## config.mk

```make
export PLATFORM = ihp-sg13g2
export DESIGN_NAME = noc_packet_injector
export DESIGN_NICKNAME = d
export VERILOG_FILES = /design/src/rtl/noc_pkg.sv /design/src/rtl/noc_credit_counter.sv /design/src/rtl/noc_packet_injector.sv
export SDC_FILE = /design/constraint.sdc
export NUM_CORES = 1
export LEC_CHECK = 0
export BUFFER_PORTS_ARGS = -buffer_cell sg13g2_buf_4
export CORE_ASPECT_RATIO = 0.9
export CORE_UTILIZATION = 30
export CTS_CLUSTER_DIAMETER = 60
export CTS_CLUSTER_SIZE = 4
export DETAILED_ROUTE_END_ITERATION = 7
export MAX_ROUTING_LAYER = Metal4
export PLACE_DENSITY_LB_ADDON = 0.25
export SETUP_SLACK_MARGIN = 0.05
export SYNTH_ARGS = -nofsm -noshare
export SYNTH_HDL_FRONTEND = slang
export SYNTH_SLANG_ARGS = --single-unit
```

## constraint.sdc

```tcl
create_clock -name clk_i -period 0.9 [get_ports clk_i]
set_input_delay 0.09 -clock clk_i [delete_from_list [all_inputs] [get_ports clk_i]]
set_output_delay 0.09 -clock clk_i [all_outputs]
set_load 0.02 [all_outputs]
```

## src/rtl/noc_pkg.sv

```systemverilog
// Shared NoC definitions: flit types, address geometry, header field
// offsets and router port codes used by the injector and route processor.
package noc_pkg;

   typedef enum logic [1:0] {
      FLIT_BODY      = 2'b00,
      FLIT_HEAD      = 2'b01,
      FLIT_TAIL      = 2'b10,
      FLIT_HEAD_TAIL = 2'b11
   } flit_type_t;

   typedef enum logic {
      S_IDLE = 1'b0,
      S_BODY = 1'b1
   } inj_state_t;

   localparam int ADDR_W  = 8;
   localparam int COORD_W = 4;

   localparam int DEST_LSB = 0;
   localparam int SRC_LSB  = 8;
   localparam int LEN_LSB  = 16;

   localparam logic [2:0] PORT_LOCAL = 3'd0;
   localparam logic [2:0] PORT_NORTH = 3'd1;
   localparam logic [2:0] PORT_EAST  = 3'd2;
   localparam logic [2:0] PORT_SOUTH = 3'd3;
   localparam logic [2:0] PORT_WEST  = 3'd4;

   function automatic logic [ADDR_W-1:0] make_addr(
      input logic [COORD_W-1:0] y,
      input logic [COORD_W-1:0] x
   );
      return {y, x};
   endfunction

endpackage

```

## src/rtl/noc_credit_counter.sv

```systemverilog
// Tracks free slots in the router's local input buffer.
// Ports: clk_i, rst_ni, consume (flit emitted), returned (credit back),
// count (free slots), has_credit (count != 0).
module noc_credit_counter
   import noc_pkg::*;
#(
   parameter int BUF_DEPTH = 4,
   parameter int CNT_W     = $clog2(BUF_DEPTH + 1)
) (
   input  logic             clk_i,
   input  logic             rst_ni,
   input  logic             consume,
   input  logic             returned,
   output logic [CNT_W-1:0] count,
   output logic             has_credit
);

   localparam logic [CNT_W-1:0] FULL = CNT_W'(BUF_DEPTH);
   localparam logic [CNT_W-1:0] ONE  = CNT_W'(1);

   // consume is only raised while has_credit is high, so no underflow
   always_ff @(posedge clk_i or negedge rst_ni) begin
      if (!rst_ni) begin
         count <= FULL;
      end else if (consume && !returned) begin
         count <= count - ONE;
      end else if (returned && !consume && count != FULL) begin
         count <= count + ONE;
      end
   end

   assign has_credit = (count != '0);

endmodule

```

## src/rtl/noc_packet_injector.sv

```systemverilog
// Network-interface transmitter: header flit from {dest,src,len}, then
// payload words as body/tail flits, gated by router buffer credits.
// Ports: request (req_*), payload (pld_*), registered flit output
// (flit_valid_o, flit_o = {type, data}), credit_i return, busy_o.
module noc_packet_injector
   import noc_pkg::*;
#(
   parameter int FLIT_DATA_W = 32,
   parameter int BUF_DEPTH   = 4,
   parameter int MAX_LEN     = 15,
   localparam int LW         = $clog2(MAX_LEN + 1),
   localparam int CNT_W      = $clog2(BUF_DEPTH + 1)
) (
   input  logic                   clk_i,
   input  logic                   rst_ni,
   input  logic [ADDR_W-1:0]      router_addr_i,
   input  logic                   req_valid_i,
   output logic                   req_ready_o,
   input  logic [ADDR_W-1:0]      req_dest_i,
   input  logic [LW-1:0]          req_len_i,
   input  logic                   pld_valid_i,
   output logic                   pld_ready_o,
   input  logic [FLIT_DATA_W-1:0] pld_data_i,
   output logic                   flit_valid_o,
   output logic [FLIT_DATA_W+1:0] flit_o,
   input  logic                   credit_i,
   output logic                   busy_o
);

   localparam logic [LW-1:0] LEN_ONE = LW'(1);

   inj_state_t state;
   inj_state_t state_d;

   logic [LW-1:0]          rem_q;
   logic [LW-1:0]          rem_d;
   logic [FLIT_DATA_W+1:0] flit_d;
   logic                   valid_d;
   logic [FLIT_DATA_W-1:0] hdr;

   logic             has_credit;
   logic [CNT_W-1:0] credit_cnt;
   logic             req_hs;
   logic             pld_hs;

   noc_credit_counter #(
      .BUF_DEPTH (BUF_DEPTH),
      .CNT_W     (CNT_W)
   ) u_credit (
      .clk_i      (clk_i),
      .rst_ni     (rst_ni),
      .consume    (req_hs || pld_hs),
      .returned   (credit_i),
      .count      (credit_cnt),
      .has_credit (has_credit)
   );

   assign req_ready_o = (state == S_IDLE) && has_credit;
   assign pld_ready_o = (state == S_BODY) && has_credit;
   assign req_hs      = req_valid_i && req_ready_o;
   assign pld_hs      = pld_valid_i && pld_ready_o;
   assign busy_o      = (state != S_IDLE);

   always_comb begin
      hdr = '0;
      hdr[DEST_LSB +: ADDR_W] = req_dest_i;
      hdr[SRC_LSB  +: ADDR_W] = router_addr_i;
      hdr[LEN_LSB  +: LW]     = req_len_i;
   end

   always_ff @(posedge clk_i or negedge rst_ni) begin
      if (!rst_ni) begin
         state <= S_IDLE;
      end else begin
         state <= state_d;
      end
   end

   always_comb begin
      state_d = state;
      rem_d   = rem_q;
      valid_d = 1'b0;
      flit_d  = flit_o;
      unique case (state)
         S_IDLE: begin
            if (req_hs) begin
               valid_d = 1'b1;
               rem_d   = req_len_i;
               // a zero-length packet is a single flit; stay ready
               if (req_len_i == '0) begin
                  flit_d = {FLIT_HEAD_TAIL, hdr};
               end else begin
                  flit_d  = {FLIT_HEAD, hdr};
                  state_d = S_BODY;
               end
            end
         end
         S_BODY: begin
            if (pld_hs) begin
               valid_d = 1'b1;
               rem_d   = rem_q - LEN_ONE;
               if (rem_q == LEN_ONE) begin
                  flit_d  = {FLIT_TAIL, pld_data_i};
                  state_d = S_IDLE;
               end else begin
                  flit_d = {FLIT_BODY, pld_data_i};
               end
            end
         end
         default: ;
      endcase
   end

   always_ff @(posedge clk_i or negedge rst_ni) begin
      if (!rst_ni) begin
         flit_valid_o <= 1'b0;
         flit_o       <= '0;
         rem_q        <= '0;
      end else begin
         flit_valid_o <= valid_d;
         flit_o       <= flit_d;
         rem_q        <= rem_d;
      end
   end

endmodule
```

## ihp-sg13g2_excerpts/config.mk

```make
# From ihp-sg13g2/config.mk (excerpt)
# The design's config.mk overrides what is set with ?=.
export DONT_USE_CELLS += \
sg13g2_lgcp_1 \
sg13g2_sighold \
sg13g2_slgcp_1 \
sg13g2_dfrbp_2
export MIN_ROUTING_LAYER    ?= Metal2
export MAX_ROUTING_LAYER    ?= Metal5
```

## ihp-sg13g2_excerpts/tech.lef

```lef
# From ihp-sg13g2/lef/sg13g2_tech.lef (excerpt)
LAYER Metal2
  TYPE ROUTING ;
  DIRECTION VERTICAL ;
  PITCH 0.48 ;
  WIDTH 0.20 ;
END Metal2
LAYER Metal3
  TYPE ROUTING ;
  DIRECTION HORIZONTAL ;
  PITCH 0.42 ;
  WIDTH 0.20 ;
END Metal3
LAYER Metal4
  TYPE ROUTING ;
  DIRECTION VERTICAL ;
  PITCH 0.48 ;
  WIDTH 0.20 ;
END Metal4
LAYER Metal5
  TYPE ROUTING ;
  DIRECTION HORIZONTAL ;
  PITCH 0.42 ;
  WIDTH 0.20 ;
END Metal5
# From ihp-sg13g2/lef/sg13g2_stdcell.lef (excerpt)
SITE CoreSite
  CLASS CORE ;
  SIZE 0.48 BY 3.78 ;
END CoreSite
```

## ihp-sg13g2_excerpts/setRC.tcl

```tcl
# From ihp-sg13g2/setRC.tcl (excerpt)
# Resistance in kohm and capacitance in pF, per um of wire. Final timing uses extracted values instead.
set_layer_rc -layer Metal2 -resistance 2.53519E-03 -capacitance 1.69121E-04
set_layer_rc -layer Metal3 -resistance 1.54329E-03 -capacitance 1.82832E-04
set_layer_rc -layer Metal4 -resistance 6.31424E-04 -capacitance 1.66454E-04
set_layer_rc -layer Metal5 -resistance 6.84051E-04 -capacitance 8.57431E-05
set_wire_rc -signal -resistance 2.07259E-03 -capacitance 1.73072E-04
set_wire_rc -clock -resistance 2.48603E-03 -capacitance 1.44812E-04
```

## ihp-sg13g2_excerpts/cells.lib

```liberty
/* An excerpt, not the whole library; the values are those that the flow read. It holds, for a
   selection of cell families, the type with the most total area after synthesis of run 1. Some
   cells of the worst setup path after layout of run 1 are included. Some of that path's arcs have
   their delay table, with only the index points near the path's slews and loads. Where several
   tables fit an arc's edges, the slowest sets its delay; tables that set no delay on this path are
   left out. The other tables are samples, cut to their first index points. Other cells, attributes
   and tables are omitted. */
/* ihp-sg13g2/lib/sg13g2_stdcell_typ_1p20V_25C.lib */
library (sg13g2_stdcell_typ_1p20V_25C) {
  delay_model : table_lookup;
  capacitive_load_unit (1,pf);
  leakage_power_unit : "1pW";
  time_unit : "1ns";
  voltage_unit : "1V";
  nom_temperature : 25;
  nom_voltage : 1.2;
  operating_conditions (sg13g2_stdcell_typ_1p20V_25C) {
    process : 1;
    temperature : 25;
    voltage : 1.2;
  }
  power_lut_template (POWER_7x7ds1) {
    variable_1 : input_transition_time;
    variable_2 : total_output_net_capacitance;
  }
  lu_table_template (TIMING_DELAY_7x7ds1) {
    variable_1 : input_net_transition;
    variable_2 : total_output_net_capacitance;
  }
  power_lut_template (passive_POWER_7x1ds1) {
    variable_1 : input_transition_time;
  }
  cell (sg13g2_a21oi_1) {
    area : 9.072;
    cell_leakage_power : 114.477;
    pin (Y) {
      direction : "output";
      function : "!((A1*A2)+B1)";
    }
    pin (A1) {
      direction : "input";
      capacitance : 0.00301392;
    }
    pin (A2) {
      direction : "input";
      capacitance : 0.00304949;
    }
    pin (B1) {
      direction : "input";
      capacitance : 0.00287829;
    }
  }
  cell (sg13g2_buf_2) {
    area : 9.072;
    pin (X) {
      direction : "output";
      function : "A";
      timing () {
        related_pin : "A";
        timing_sense : positive_unate;
        timing_type : combinational;
        cell_rise (TIMING_DELAY_7x7ds1) {
          index_1 ("0.0186, 0.0966");
          index_2 ("0.001, 0.0468");
          values ( \
            "0.0560683, 0.126202", \
            "0.0935084, 0.164723" \
          );
        }
      }
    }
    pin (A) {
      direction : "input";
      capacitance : 0.00261926;
    }
  }
  cell (sg13g2_buf_8) {
    area : 23.5872;
    pin (X) {
      direction : "output";
      function : "A";
      timing () {
        related_pin : "A";
        timing_sense : positive_unate;
        timing_type : combinational;
        cell_rise (TIMING_DELAY_7x7ds1) {
          index_1 ("0.0186, 0.0966");
          index_2 ("0.001, 0.1872");
          values ( \
            "0.0558704, 0.128711", \
            "0.0936785, 0.167695" \
          );
        }
      }
    }
    pin (A) {
      direction : "input";
      capacitance : 0.00856578;
    }
  }
  cell (sg13g2_dfrbpq_1) {
    area : 48.9888;
    cell_leakage_power : 510.516;
    pin (Q) {
      direction : "output";
      function : "IQ";
    }
    pin (CLK) {
      direction : "input";
      capacitance : 0.00276968;
      internal_power () {
        rise_power (passive_POWER_7x1ds1) {
          index_1 ("0.0186, 0.0966, 0.174");
          values ( \
            "0.0110468, 0.0106605, 0.0106869" \
          );
        }
      }
    }
    pin (D) {
      direction : "input";
      capacitance : 0.00141962;
    }
    pin (RESET_B) {
      direction : "input";
      capacitance : 0.00508666;
    }
    ff (IQ,IQN) {
      clear : "RESET_B'";
      clocked_on : "CLK";
      next_state : "D";
    }
  }
  cell (sg13g2_dfrbpq_2) {
    area : 50.8032;
    pin (Q) {
      direction : "output";
      function : "IQ";
      timing () {
        related_pin : "CLK";
        timing_sense : non_unate;
        timing_type : rising_edge;
        cell_rise (TIMING_DELAY_7x7ds1) {
          index_1 ("0.0186, 0.0966, 0.174");
          index_2 ("0.001, 0.0468");
          values ( \
            "0.167479, 0.239245", \
            "0.205028, 0.276785", \
            "0.230715, 0.302456" \
          );
        }
      }
    }
    pin (CLK) {
      direction : "input";
      capacitance : 0.00277906;
    }
    pin (D) {
      direction : "input";
      capacitance : 0.00142328;
    }
    pin (RESET_B) {
      direction : "input";
      capacitance : 0.00513072;
    }
    ff (IQ,IQN) {
      clear : "RESET_B'";
      clocked_on : "CLK";
      next_state : "D";
    }
  }
  cell (sg13g2_mux2_2) {
    area : 19.9584;
    pin (X) {
      direction : "output";
      function : "(!S*A0)+(S*A1)";
      timing () {
        related_pin : "S";
        timing_sense : negative_unate;
        timing_type : combinational;
        when : "(A0 * !A1)";
        cell_fall (TIMING_DELAY_7x7ds1) {
          index_1 ("0.0186, 0.0966");
          index_2 ("0.001, 0.0468");
          values ( \
            "0.15996, 0.238554", \
            "0.193317, 0.272163" \
          );
        }
      }
    }
    pin (A0) {
      direction : "input";
      capacitance : 0.00277208;
    }
    pin (A1) {
      direction : "input";
      capacitance : 0.00287527;
    }
    pin (S) {
      direction : "input";
      capacitance : 0.00504218;
    }
  }
  cell (sg13g2_nand2_1) {
    area : 7.2576;
    cell_leakage_power : 81.2456;
    pin (Y) {
      direction : "output";
      function : "!(A*B)";
      timing () {
        related_pin : "B";
        timing_sense : negative_unate;
        timing_type : combinational;
        cell_fall (TIMING_DELAY_7x7ds1) {
          index_1 ("0.0186, 0.0966");
          index_2 ("0.001, 0.0234, 0.039");
          values ( \
            "0.0350609, 0.128175, 0.191859", \
            "0.0596944, 0.16506, 0.229528" \
          );
        }
      }
    }
    pin (A) {
      direction : "input";
      capacitance : 0.00288593;
    }
    pin (B) {
      direction : "input";
      capacitance : 0.00297812;
    }
  }
  cell (sg13g2_o21ai_1) {
    area : 9.072;
    cell_leakage_power : 126.64;
    pin (Y) {
      direction : "output";
      function : "!((A1+A2)*B1)";
      timing () {
        related_pin : "B1";
        timing_sense : negative_unate;
        timing_type : combinational;
        when : "(!A1 * A2)";
        cell_rise (TIMING_DELAY_7x7ds1) {
          index_1 ("0.0186, 0.0966, 0.174");
          index_2 ("0.001, 0.0234");
          values ( \
            "0.0262113, 0.103863", \
            "0.049992, 0.147256", \
            "0.0625123, 0.18345" \
          );
        }
      }
      internal_power () {
        related_pin : "B1";
        rise_power (POWER_7x7ds1) {
          index_1 ("0.0186, 0.0966");
          index_2 ("0.001, 0.0234");
          values ( \
            "0.00172614, 0.00224959", \
            "0.00156982, 0.00200902" \
          );
        }
      }
    }
    pin (A1) {
      direction : "input";
      capacitance : 0.00337155;
    }
    pin (A2) {
      direction : "input";
      capacitance : 0.0033406;
    }
    pin (B1) {
      direction : "input";
      capacitance : 0.00320963;
    }
  }
}
```

The excerpt's cells in the synthesized netlist of run 1
{"cell_type": "dfrbpq_1", "count": 43, "area_um2": 2106.5}
{"cell_type": "o21ai_1", "count": 43, "area_um2": 390.1}
{"cell_type": "nand2_1", "count": 50, "area_um2": 362.9}
{"cell_type": "a21oi_1", "count": 33, "area_um2": 299.4}
{"cell_type": "buf_8", "count": 9, "area_um2": 212.3}
{"cell_type": "mux2_2", "count": 1, "area_um2": 20.0}
{"cell_type": "buf_2", "count": 1, "area_um2": 9.1}
{"cell_type": "types not in the excerpt (18)", "count": 62, "area_um2": 555.2}
{"cell_type": "all cells", "count": 242, "area_um2": 3955.4}

Cell delays on the worst setup path of the routed design of run 1
Extracted parasitics: loads include the wires, and delays are computed at the effective capacitance, not at the whole load.
{"block": "layout_launch", "path_type": "register to register", "launch_clk_at_ns": 0.2286}
{"cell_type": "dfrbpq_2", "pins": "CLK->Q", "edges": "rise->rise", "wire_delay_in_ns": 0.0000, "in_slew_ns": 0.0452, "fanout": 2, "load_cap_pF": 0.0172, "cell_delay_ns": 0.2055}
{"cell_type": "mux2_2", "pins": "S->X", "edges": "rise->fall", "wire_delay_in_ns": 0.0002, "in_slew_ns": 0.0475, "fanout": 2, "load_cap_pF": 0.0097, "cell_delay_ns": 0.1872}
{"cell_type": "o21ai_1", "pins": "B1->Y", "edges": "fall->rise", "wire_delay_in_ns": 0.0001, "in_slew_ns": 0.0453, "fanout": 1, "load_cap_pF": 0.0039, "cell_delay_ns": 0.0452}
{"cell_type": "buf_2", "pins": "A->X", "edges": "rise->rise", "wire_delay_in_ns": 0.0000, "in_slew_ns": 0.0750, "fanout": 3, "load_cap_pF": 0.0246, "cell_delay_ns": 0.1195}
{"cell_type": "buf_8", "pins": "A->X", "edges": "rise->rise", "wire_delay_in_ns": 0.0003, "in_slew_ns": 0.0608, "fanout": 8, "load_cap_pF": 0.0998, "cell_delay_ns": 0.1135}
{"cell_type": "buf_8", "pins": "A->X", "edges": "rise->rise", "wire_delay_in_ns": 0.0030, "in_slew_ns": 0.0626, "fanout": 8, "load_cap_pF": 0.0458, "cell_delay_ns": 0.0945}
{"cell_type": "nand2_1", "pins": "B->Y", "edges": "rise->fall", "wire_delay_in_ns": 0.0008, "in_slew_ns": 0.0364, "fanout": 1, "load_cap_pF": 0.0036, "cell_delay_ns": 0.0518}
{"cell_type": "o21ai_1", "pins": "B1->Y", "edges": "fall->rise", "wire_delay_in_ns": 0.0000, "in_slew_ns": 0.0370, "fanout": 1, "load_cap_pF": 0.0051, "cell_delay_ns": 0.0468}
{"block": "layout_capture", "arrival_ns": 1.0971, "required_time_ns": 1.0010, "slack_ns": -0.0961}

==> flow_summary.ini, run 1 <==
[outcome]
status = finished with violations
violations = negative setup slack

[place]
gp_congestion = 0.6226
dp.cells = 373
dp_hpwl_microns = 7566
post-place-ws_ns = -0.1569
io_buffers = 94

[synth]
synth_mux_area_share_pct = 0.9633
netlist_instances = 242
synthTopCellsByArea = dfrbpq_1 53%, o21ai_1 9.9%, nand2_1 9.2%, a21oi_1 7.6%, buf_8 5.4%
yosys.area_share.xor_xnor_pct = 0.3670
syn-num-nets = 299
synth_comb_area_leader = compound AO/OA/AOI/OAI gates
yosysTopAreaCellShare_pct = 53.26
syn_area_per_cell_sq_um = 16.34
synth-compound-area-share_pct = 18.71
yosys_warnings = 1
ys_ff_latch = 43
synthSimpleGateAreaFrac_pct = 18.58
yosysSeqAreaShare_pct = 53.26
syn-cell-area_sq_um = 3955
synth.largest_area_cell = dfrbpq_1
ys_types = 25

[routing]
avgViaCountPerCell = 5.239
route.detailed.drc = 0
vias = 2085
wl_metal3_microns = 3863
wl_metal4_microns = 187
metal2_length_microns = 5328
drt_iter0_markers = 92
final_antenna_net_count = 0
firstDrtPassIters = 4
routed_wl_microns = 9379
drt-wirelength-per-cell_microns = 23.57

[grt]
grt_pass1_vias = 2198
grt_first_pass_wirelength_microns = 13870
antenna_found_initial = 0
grt_max_degree = 9
grt_overflow_total = 0
grt_use_total_pct = 7.619

[setup_path]
crit_chain = mux2_2 -> o21ai_1 -> buf_2 -> buf_8 -> buf_8 -> nand2_1 -> o21ai_1
cp_slowest_cell = dfrbpq_2
critPathKind = register to register
endpoint_kind = register
crit_required_ns = 1.00
worstPathMaxFanout = 8
setup.worst_path.start_class = register
slowest_delay_ns = 0.21
critical_path_arrival_ns = 1.10

[final_layout]
fill_cells = 754
area_delta_synth_final_pct = 56.83
fin_cells = 398
layout.nets = 450
seq_area_sq_um = 2114
diodes = 0
drive_gt1_share_pct = 41.46
multi_input_area_sq_um = 1626

[sta]
whs_ns = 0.02457
drv_slew = 0
setup_ws_ns = -0.09613
fmax_mhz = 1004
grt_setup_unrepaired = yes
worst_pin_slew_ns = 0.2707
finalSetupViolCount = 39
post-route-period-util_pct = 110.7
setup_tns_ns = -2.341
drv_fanout = 0
finalClockSkew_ns = 0.005095
finalHoldViolCount = 0
max-slew-margin-rel_pct = 89.20
min_period_ns = 0.9961

[die]
io_pins = 95
core_area_sq_um = 12750
die_h_microns = 143.9
dieArea_sq_um = 22460
start_util_pct = 31.02
rows = 28
taps = 0
die_width_microns = 156.0

[cts]
ctsHtreeMaxLevel = 3
numCtsBuffers = 9
cts_max_path_buffers = 2
cts_num_sinks = 43
clk_latency_ns = 0.23
hold_buffers = 0
tritoncts = built
cts_root_buf = buf_4
path_clk_slew_ns = 0.05

[power]
p_per_area_nw_per_um2 = 1564
peakVddDrop_uv = 49410
power_leakage_nw = 463.6
power_mw = 9.705

[flow_run]
cap_viol_max_count = 0

[worst_hold_path]
hold_path.class = input pin to register
==> Yosys cell counts (all sizes together) <==
master,number
xor2,1
a22oi,1
o21ai,43
nor2,6
nor2b,5
a221oi,1
nor3,4
a21o,2
nor4,2
dfrbpq,43
or2,1
inv,8
and2,17
nand2,50
buf,17
nand2b,1
nand3,2
nand3b,1
nand4,2
mux2,2
a21oi,33
==> layout by cell type (no fill, tap or decap), drive strengths merged, types with 4 or more instances in the layout <==
cell / instances
inv: 13
nor3: 4
buf: 168
nor2b: 5
o21ai: 43
nand2: 50
dfrbpq: 43
and2: 17
a21oi: 33
nor2: 6
==> worst paths after layout <==
kind                       cells after the start                   start                     end  slack [ns]
setup / recovery                               7        busy_o$_DFF_PN0_  flit_o[30]$_DFFE_PN0P_        -0.1
hold / removal                                 3          pld_data_i[25]  flit_o[25]$_DFFE_PN0P_        0.02
setup reg to reg                               7        busy_o$_DFF_PN0_  flit_o[30]$_DFFE_PN0P_        -0.1
hold reg to reg                                2  flit_o[25]$_DFFE_PN0P_  flit_o[25]$_DFFE_PN0P_        0.29
max in group asynchronous                      3                  rst_ni  flit_valid_o$_DFF_PN0_        0.53
min in group asynchronous                      2                  rst_ni   flit_o[4]$_DFFE_PN0P_        0.20
==> worst max-delay path: cells and delay by family (launching register included) <==
| kind | cells | cell delay (ns) |
|---|---|---|
| simple gates | 1 | 0.05 |
| compound gates | 2 | 0.10 |
| buf+inv | 3 | 0.32 |
| flops | 1 | 0.21 |
| mux | 1 | 0.19 |
==> registers in the layout, summed over array words and instances, names as in the netlist <==
| register | flops |
|---|---|
| flit_valid_o | 1 |
| u_credit.count | 3 |
| rem_q | 4 |
| busy_o | 1 |
| flit_o | 34 |
==> routing by layer <==
metal   global-route usage (%)  part of all wire (%)  vias up
Metal5                       -                     0        -
Metal4                       0                   2.0        0
Metal3                   8.627                    41       31
Metal2                   13.90                    57      896
Metal1                       -                     -     1158
==> through the flow <==
stage               util [%]  cell area, sq um
floorplan                  -              4004
global route           48.65              6203
global placement       43.81              5587
CTS                    46.84              5973
detailed placement     43.81              5587
finish                 48.65              6203
==> logic make-up after synthesis <==
| group | after synthesis |
|---|---|
| xor gates and xnor gates | 1 |
| buffers and inverters | 25 |
| muxes | 2 |
| DFF | 43 |
| AOI/OAI and AO/OA | 80 |
| and+or+nand+nor | 91 |
==> timing repair <==
item | 4_1_cts | 5_1_grt
endpoints found under the hold margin | 0 | 0
pin swaps | 3 | 6
endpoints found under the setup margin | 45 | 45
gates cloned | 0 | 0
setup buffers | 1 | 8
resized for setup | 36 | 20
==> layout make-up <==
class	instances	share of cell area [%]
repair buffers	157	35.80
flip-flops and latches	43	34.07
multi-input cells	174	26.21
clock buffers	11	2.340
inverters	8	1.141
clock inverters	5	0.4387
==> power by group <==
group	switching (mW)	internal (mW)
logic	2.15	2.52
registers	0.355	3.81
clock network	0.460	0.409
total	2.96	6.74
No activity file was read; power rests on OpenSTA's default activity.
==> run 2, diff against run 1 <==
- ABC_AREA: not set -> 1
- GPL_ROUTABILITY_DRIVEN: not set -> 0
- clock period: 0.9 -> 0.95 ns (I/O delays scaled with it)
==> flow_summary.ini, run 2 <==
[outcome]
status = finished with violations
violations = negative setup slack

[routing]
drt-wirelength-per-cell_microns = 24.15
final_antenna_net_count = 0
firstDrtPassIters = 4
route.detailed.drc = 0
vias = 2018
drt_iter0_markers = 75
routed_wl_microns = 9152
avgViaCountPerCell = 5.325

[setup_path]
critical_path_arrival_ns = 1.11
worstPathMaxFanout = 5
critPathKind = register to register
reg2reg_depth = 9
crit_chain = nor2_2 -> nand2_2 -> nand3_1 -> nand2_2 -> buf_1 -> nand2_2 -> nand2_2 -> buf_1 -> xor2_1
cp_slowest_cell = dfrbpq_2
crit_required_ns = 1.07
slowest_delay_ns = 0.19
setup.worst_path.start_class = register
endpoint_kind = register
cp_common_cell = nand2_2

[die]
dieArea_sq_um = 21770
die_h_microns = 141.7
rows = 27
start_util_pct = 31.51
taps = 0
core_area_sq_um = 12050
io_pins = 95
die_width_microns = 153.6

[cts]
cts_num_sinks = 43
clk_latency_ns = 0.24
ctsHtreeMaxLevel = 3
hold_buffers = 0
tritoncts = built
path_clk_slew_ns = 0.05
cts_max_path_buffers = 2
cts_root_buf = buf_4
numCtsBuffers = 9

[place]
dp_hpwl_microns = 7236
io_buffers = 94
post-place-ws_ns = -0.05451
place_area_sq_um = 5383

[sta]
grt_setup_unrepaired = yes
setup_tns_ns = -0.3356
drv_slew = 0
fmax_mhz = 1006
min_period_ns = 0.9938
worst_pin_slew_ns = 0.2202
setup_ws_ns = -0.04380
finalSetupViolCount = 14
max-slew-margin-rel_pct = 91.22
post-route-period-util_pct = 104.6
finalHoldViolCount = 0
drv_fanout = 0
finalClockSkew_ns = 0.004525

[grt]
grt_overflow_total = 0
grt_use_total_pct = 8.042
grt_max_degree = 9
grt_pass1_vias = 2143
grt_first_pass_wirelength_microns = 13920
antenna_found_initial = 0

[worst_hold_path]
hold_path.class = input pin to register
whs_path_depth = 3

[synth]
yosys_warnings = 1
syn-num-nets = 291
netlist_instances = 234
synth_flop_cell = dfrbpq_1
yosysTopAreaCellShare_pct = 55.47
yosysSeqAreaShare_pct = 55.47
synthTopCellsByCount = 43 x dfrbpq_1, 38 x o21ai_1, 27 x a21oi_1
yosysMostFrequentCell = dfrbpq_1
ys_ff_latch = 43
synthTopCellsByArea = dfrbpq_1 55%, o21ai_1 9.1%, a21oi_1 6.5%, nor2_1 4.8%, nand3_1 4.5%
synth.largest_area_cell = dfrbpq_1
syn-cell-area_sq_um = 3798
syn_area_per_cell_sq_um = 16.23
ys_types = 23

[final_layout]
layout.nets = 433
drive_gt1_share_pct = 37.20
diodes = 0
fill_cells = 686
largest_reg_flops = 34
final_common_cell = buf_4
post-route-util_pct = 48.69
top_regs = flit_o: 34 flops, rem_q: 4 flops, u_credit.count: 3 flops
fin_area_sq_um = 5868
layout_common_cells = 103 x buf_4, 40 x dfrbpq_1, 38 x o21ai_1
area_delta_synth_final_pct = 54.52
largest-register = flit_o

[power]
power_mw = 8.205
power_leakage_nw = 442.1
peakVddDrop_uv = 26590
p_per_area_nw_per_um2 = 1398

[flow_run]
cap_viol_max_count = 0
[run 2: changes by cell type after synthesis, moves of 13 or more]
| cell | before | now |
|---|---|---|
| nand2_1 | 50 | 13 |
| nor2_1 | 6 | 25 |
| nand3_1 | 2 | 19 |
| and2_1 | 17 | 2 |
| nand2b_1 | 1 | 16 |
| inv_1 | 7 | 20 |
[run 2: path summary, 6_finish.rpt]
check	start	to	slack (ns)
max in group asynchronous	rst_ni	u_credit.count[1]$_DFFE_PN0P_	0.58
worst min register to register	flit_o[23]$_DFFE_PN0P_	flit_o[23]$_DFFE_PN0P_	0.31
worst max-delay path	u_credit.count[1]$_DFFE_PN0P_	u_credit.count[0]$_DFFE_PN0P_	-0.04
worst min-delay path	pld_data_i[23]	flit_o[23]$_DFFE_PN0P_	0.03
worst max register to register	u_credit.count[1]$_DFFE_PN0P_	u_credit.count[0]$_DFFE_PN0P_	-0.04
min in group asynchronous	rst_ni	flit_o[22]$_DFFE_PN0P_	0.08
[run 2: area by class of cell]
class / instances / area (sq um) / area share [%]
flip-flops and latches: 43 / 2112 / 35.99
clock inverters: 5 / 27.22 / 0.4638
repair buffers: 146 / 2081 / 35.47
inverters: 21 / 119.8 / 2.041
clock buffers: 9 / 130.6 / 2.226
multi-input cells: 155 / 1397 / 23.81
[run 2: kinds of logic (layout without fill, tap and decap cells)]
logic type | after synthesis | count (layout) | share of synthesized area, %
AO/OA/AOI/OAI | 66 | 66 | 15.86
XOR/XNOR | 3 | 3 | 1.147
buffers and inverters | 36 | 181 | 7.979
flip-flops | 43 | 43 | 55.47
multiplexers | 2 | 2 | 0.9556
AND/OR/NAND/NOR | 84 | 84 | 18.59
[run 2: what timing repair did]
item,CTS,global route
setup endpoints to repair,36,43
setup buffers,5,8
resized for setup,12,13
pin swaps,3,3
[run 2: report_power, final]
group | internal, mW | total (mW) | switching (mW)
logic | 1.86 | 3.51 | 1.65
clock network | 0.364 | 0.793 | 0.428
registers | 3.59 | 3.90 | 0.309
[run 2: worst max-delay path, delay by kind of cell, from the launching register on]
family	cells	cell delay (ns)
AND/OR/NAND/NOR	6	0.42
flip-flops	1	0.19
XOR/XNOR	1	0.09
buffers and inverters	2	0.19
[run 2: layer usage]
metal	routed length, microns	global-route usage [%]
Metal5	0	-
Metal4	91	0
Metal3	4300	9.783
Metal2	4760	13.74
[run 2: through the flow]
step	hold slack (ns)	cells
finish	0.03043	379
global placement	0.2666	352
floorplan	0.1920	234
global route	0.005495	379
CTS	0.01760	371
detailed placement	0.2736	352
==> run 3, diff against run 2 <==
- SETUP_SLACK_MARGIN: 0.05 -> not set
==> flow_summary.ini, run 3 (same netlist as run 2, synthesis figures left out) <==
[setup_path]
crit_required_ns = 1.06
reg2reg_from = u_credit.count[1]$_DFFE_PN0P_
critical_path_arrival_ns = 1.15
worstSetupStartpoint = u_credit.count[1]$_DFFE_PN0P_
worstPathMaxFanout = 8
setup.worst_path.start_class = register
critPathKind = register to register
endpoint_kind = register

[grt]
grt_use_total_pct = 7.965
grt_max_degree = 9
grt_first_pass_wirelength_microns = 13710
grt_pass1_vias = 2142
grt_overflow_total = 0
antenna_found_initial = 0

[routing]
wl_metal4_microns = 123
firstDrtPassIters = 4
drt_iter0_markers = 87
drt-wirelength-per-cell_microns = 23.85
routed_wl_microns = 9231
dr.max_layer_used = Metal4
metal2_length_microns = 4895
final_antenna_net_count = 0
vias = 1999
route.detailed.drc = 0
avgViaCountPerCell = 5.165
wl_metal3_microns = 4212

[worst_hold_path]
holdCritStartpoint = pld_data_i[28]
hold_path.class = input pin to register

[outcome]
status = finished with violations
violations = negative setup slack

[final_layout]
drive_gt1_share_pct = 35.40
layout_common_cells = 103 x buf_4, 41 x dfrbpq_1, 39 x buf_1
largest-register = flit_o
final_common_cell = buf_4
largest_reg_flops = 34
top_regs = flit_o: 34 flops, rem_q: 4 flops, u_credit.count: 3 flops
diodes = 0
layout.nets = 441
area_delta_synth_final_pct = 56.62
post-route-util_pct = 49.35

[power]
p_per_area_nw_per_um2 = 1394
peakVddDrop_uv = 19970
power_leakage_nw = 428.6

[sta]
min_period_ns = 1.044
finalSetupViolCount = 39
post-route-period-util_pct = 109.9
drv_fanout = 0
finalClockSkew_ns = 0.003074
drv_slew = 0
setup_ws_ns = -0.09420
max-slew-margin-rel_pct = 91.36
finalHoldViolCount = 0
worst_pin_slew_ns = 0.2167
fmax_mhz = 957.7
grt_setup_unrepaired = yes
setup_tns_ns = -1.968
whs_ns = 0.03973

[die]
start_util_pct = 31.51
taps = 0
rows = 27
die_h_microns = 141.7
dieArea_sq_um = 21770
die_width_microns = 153.6
io_pins = 95
core_area_sq_um = 12050

[place]
io_buffers = 94
dp_hpwl_microns = 7247

[cts]
numCtsBuffers = 9
path_clk_slew_ns = 0.05
clk_latency_ns = 0.23
cts_num_sinks = 43
cts_root_buf = buf_4
hold_buffers = 0
cts_max_path_buffers = 2
tritoncts = built
ctsHtreeMaxLevel = 3

[flow_run]
cap_viol_max_count = 0
==> run 3: changes by cell type in the layout (fill, tap and decap cells not counted), sizes merged <==
cell | before | now
buf | 155 | 163
==> run 3: worst paths after layout <==
path,to,slack [ns],cells after the start
worst max register to register,flit_o[12]$_DFFE_PN0P_,-0.09,9
worst min-delay path,flit_o[28]$_DFFE_PN0P_,0.04,3
min in group asynchronous,u_credit.count[2]$_DFFE_PN1P_,0.08,1
worst min register to register,flit_o[0]$_DFFE_PN0P_,0.30,2
worst max-delay path,flit_o[12]$_DFFE_PN0P_,-0.09,9
max in group asynchronous,flit_o[25]$_DFFE_PN0P_,0.58,2
==> run 3: layout make-up <==
type / instances / area, sq um
fill: 718 / 6104
multi-input combinational: 155 / 1410
sequential: 43 / 2110
clock inverter: 5 / 27.22
inverter: 21 / 119.8
timing repair buffer: 154 / 2150
clock buffer: 9 / 130.6
==> run 3: critical path: stages (launching register included) <==
cell and delay, ns:
dfrbpq_2 0.19, nor2_2 0.07, nand2_2 0.06, nand3_1 0.08, nand2_2 0.14, buf_1 0.12
buf_8 0.09, buf_8 0.08, nor2_1 0.06, a21oi_1 0.04
==> run 3: per-layer routing <==
| layer | up-vias | GRT usage [%] |
|---|---|---|
| Metal1 | 1114 | - |
| Metal2 | 865 | 13.48 |
| Metal3 | 20 | 9.783 |
| Metal4 | 0 | 0 |
| Metal5 | - | - |
==> run 3: what timing repair did <==
item / CTS / global route
setup buffers: 8 / 12
setup endpoints to repair: 31 / 44
hold endpoints to repair: 0 / 0
gates resized for setup: 12 / 16
gates cloned: 0 / 0
pin swaps: 2 / 7
==> run 3: report_power, final <==
part / total [mW] / switching (mW) / internal (mW)
combinational: 3.63 / 1.69 / 1.94
sequential: 3.89 / 0.303 / 3.59
clock: 0.769 / 0.405 / 0.364
total: 8.29 / 2.40 / 5.89
==> run 3: per-stage QoR <==
step / setup WS, ns / power (mW) / area [sq um] / instances
finish: -0.09420 / 8.291 / 5948 / 387
global route: -0.1625 / 8.798 / 5948 / 387
CTS: -0.06572 / 8.103 / 5741 / 377
detailed placement: -0.09669 / 7.048 / 5398 / 356
global placement: 0.001086 / 6.999 / 5398 / 356
floorplan: -0.0001210 / 5.506 / 3808 / 234
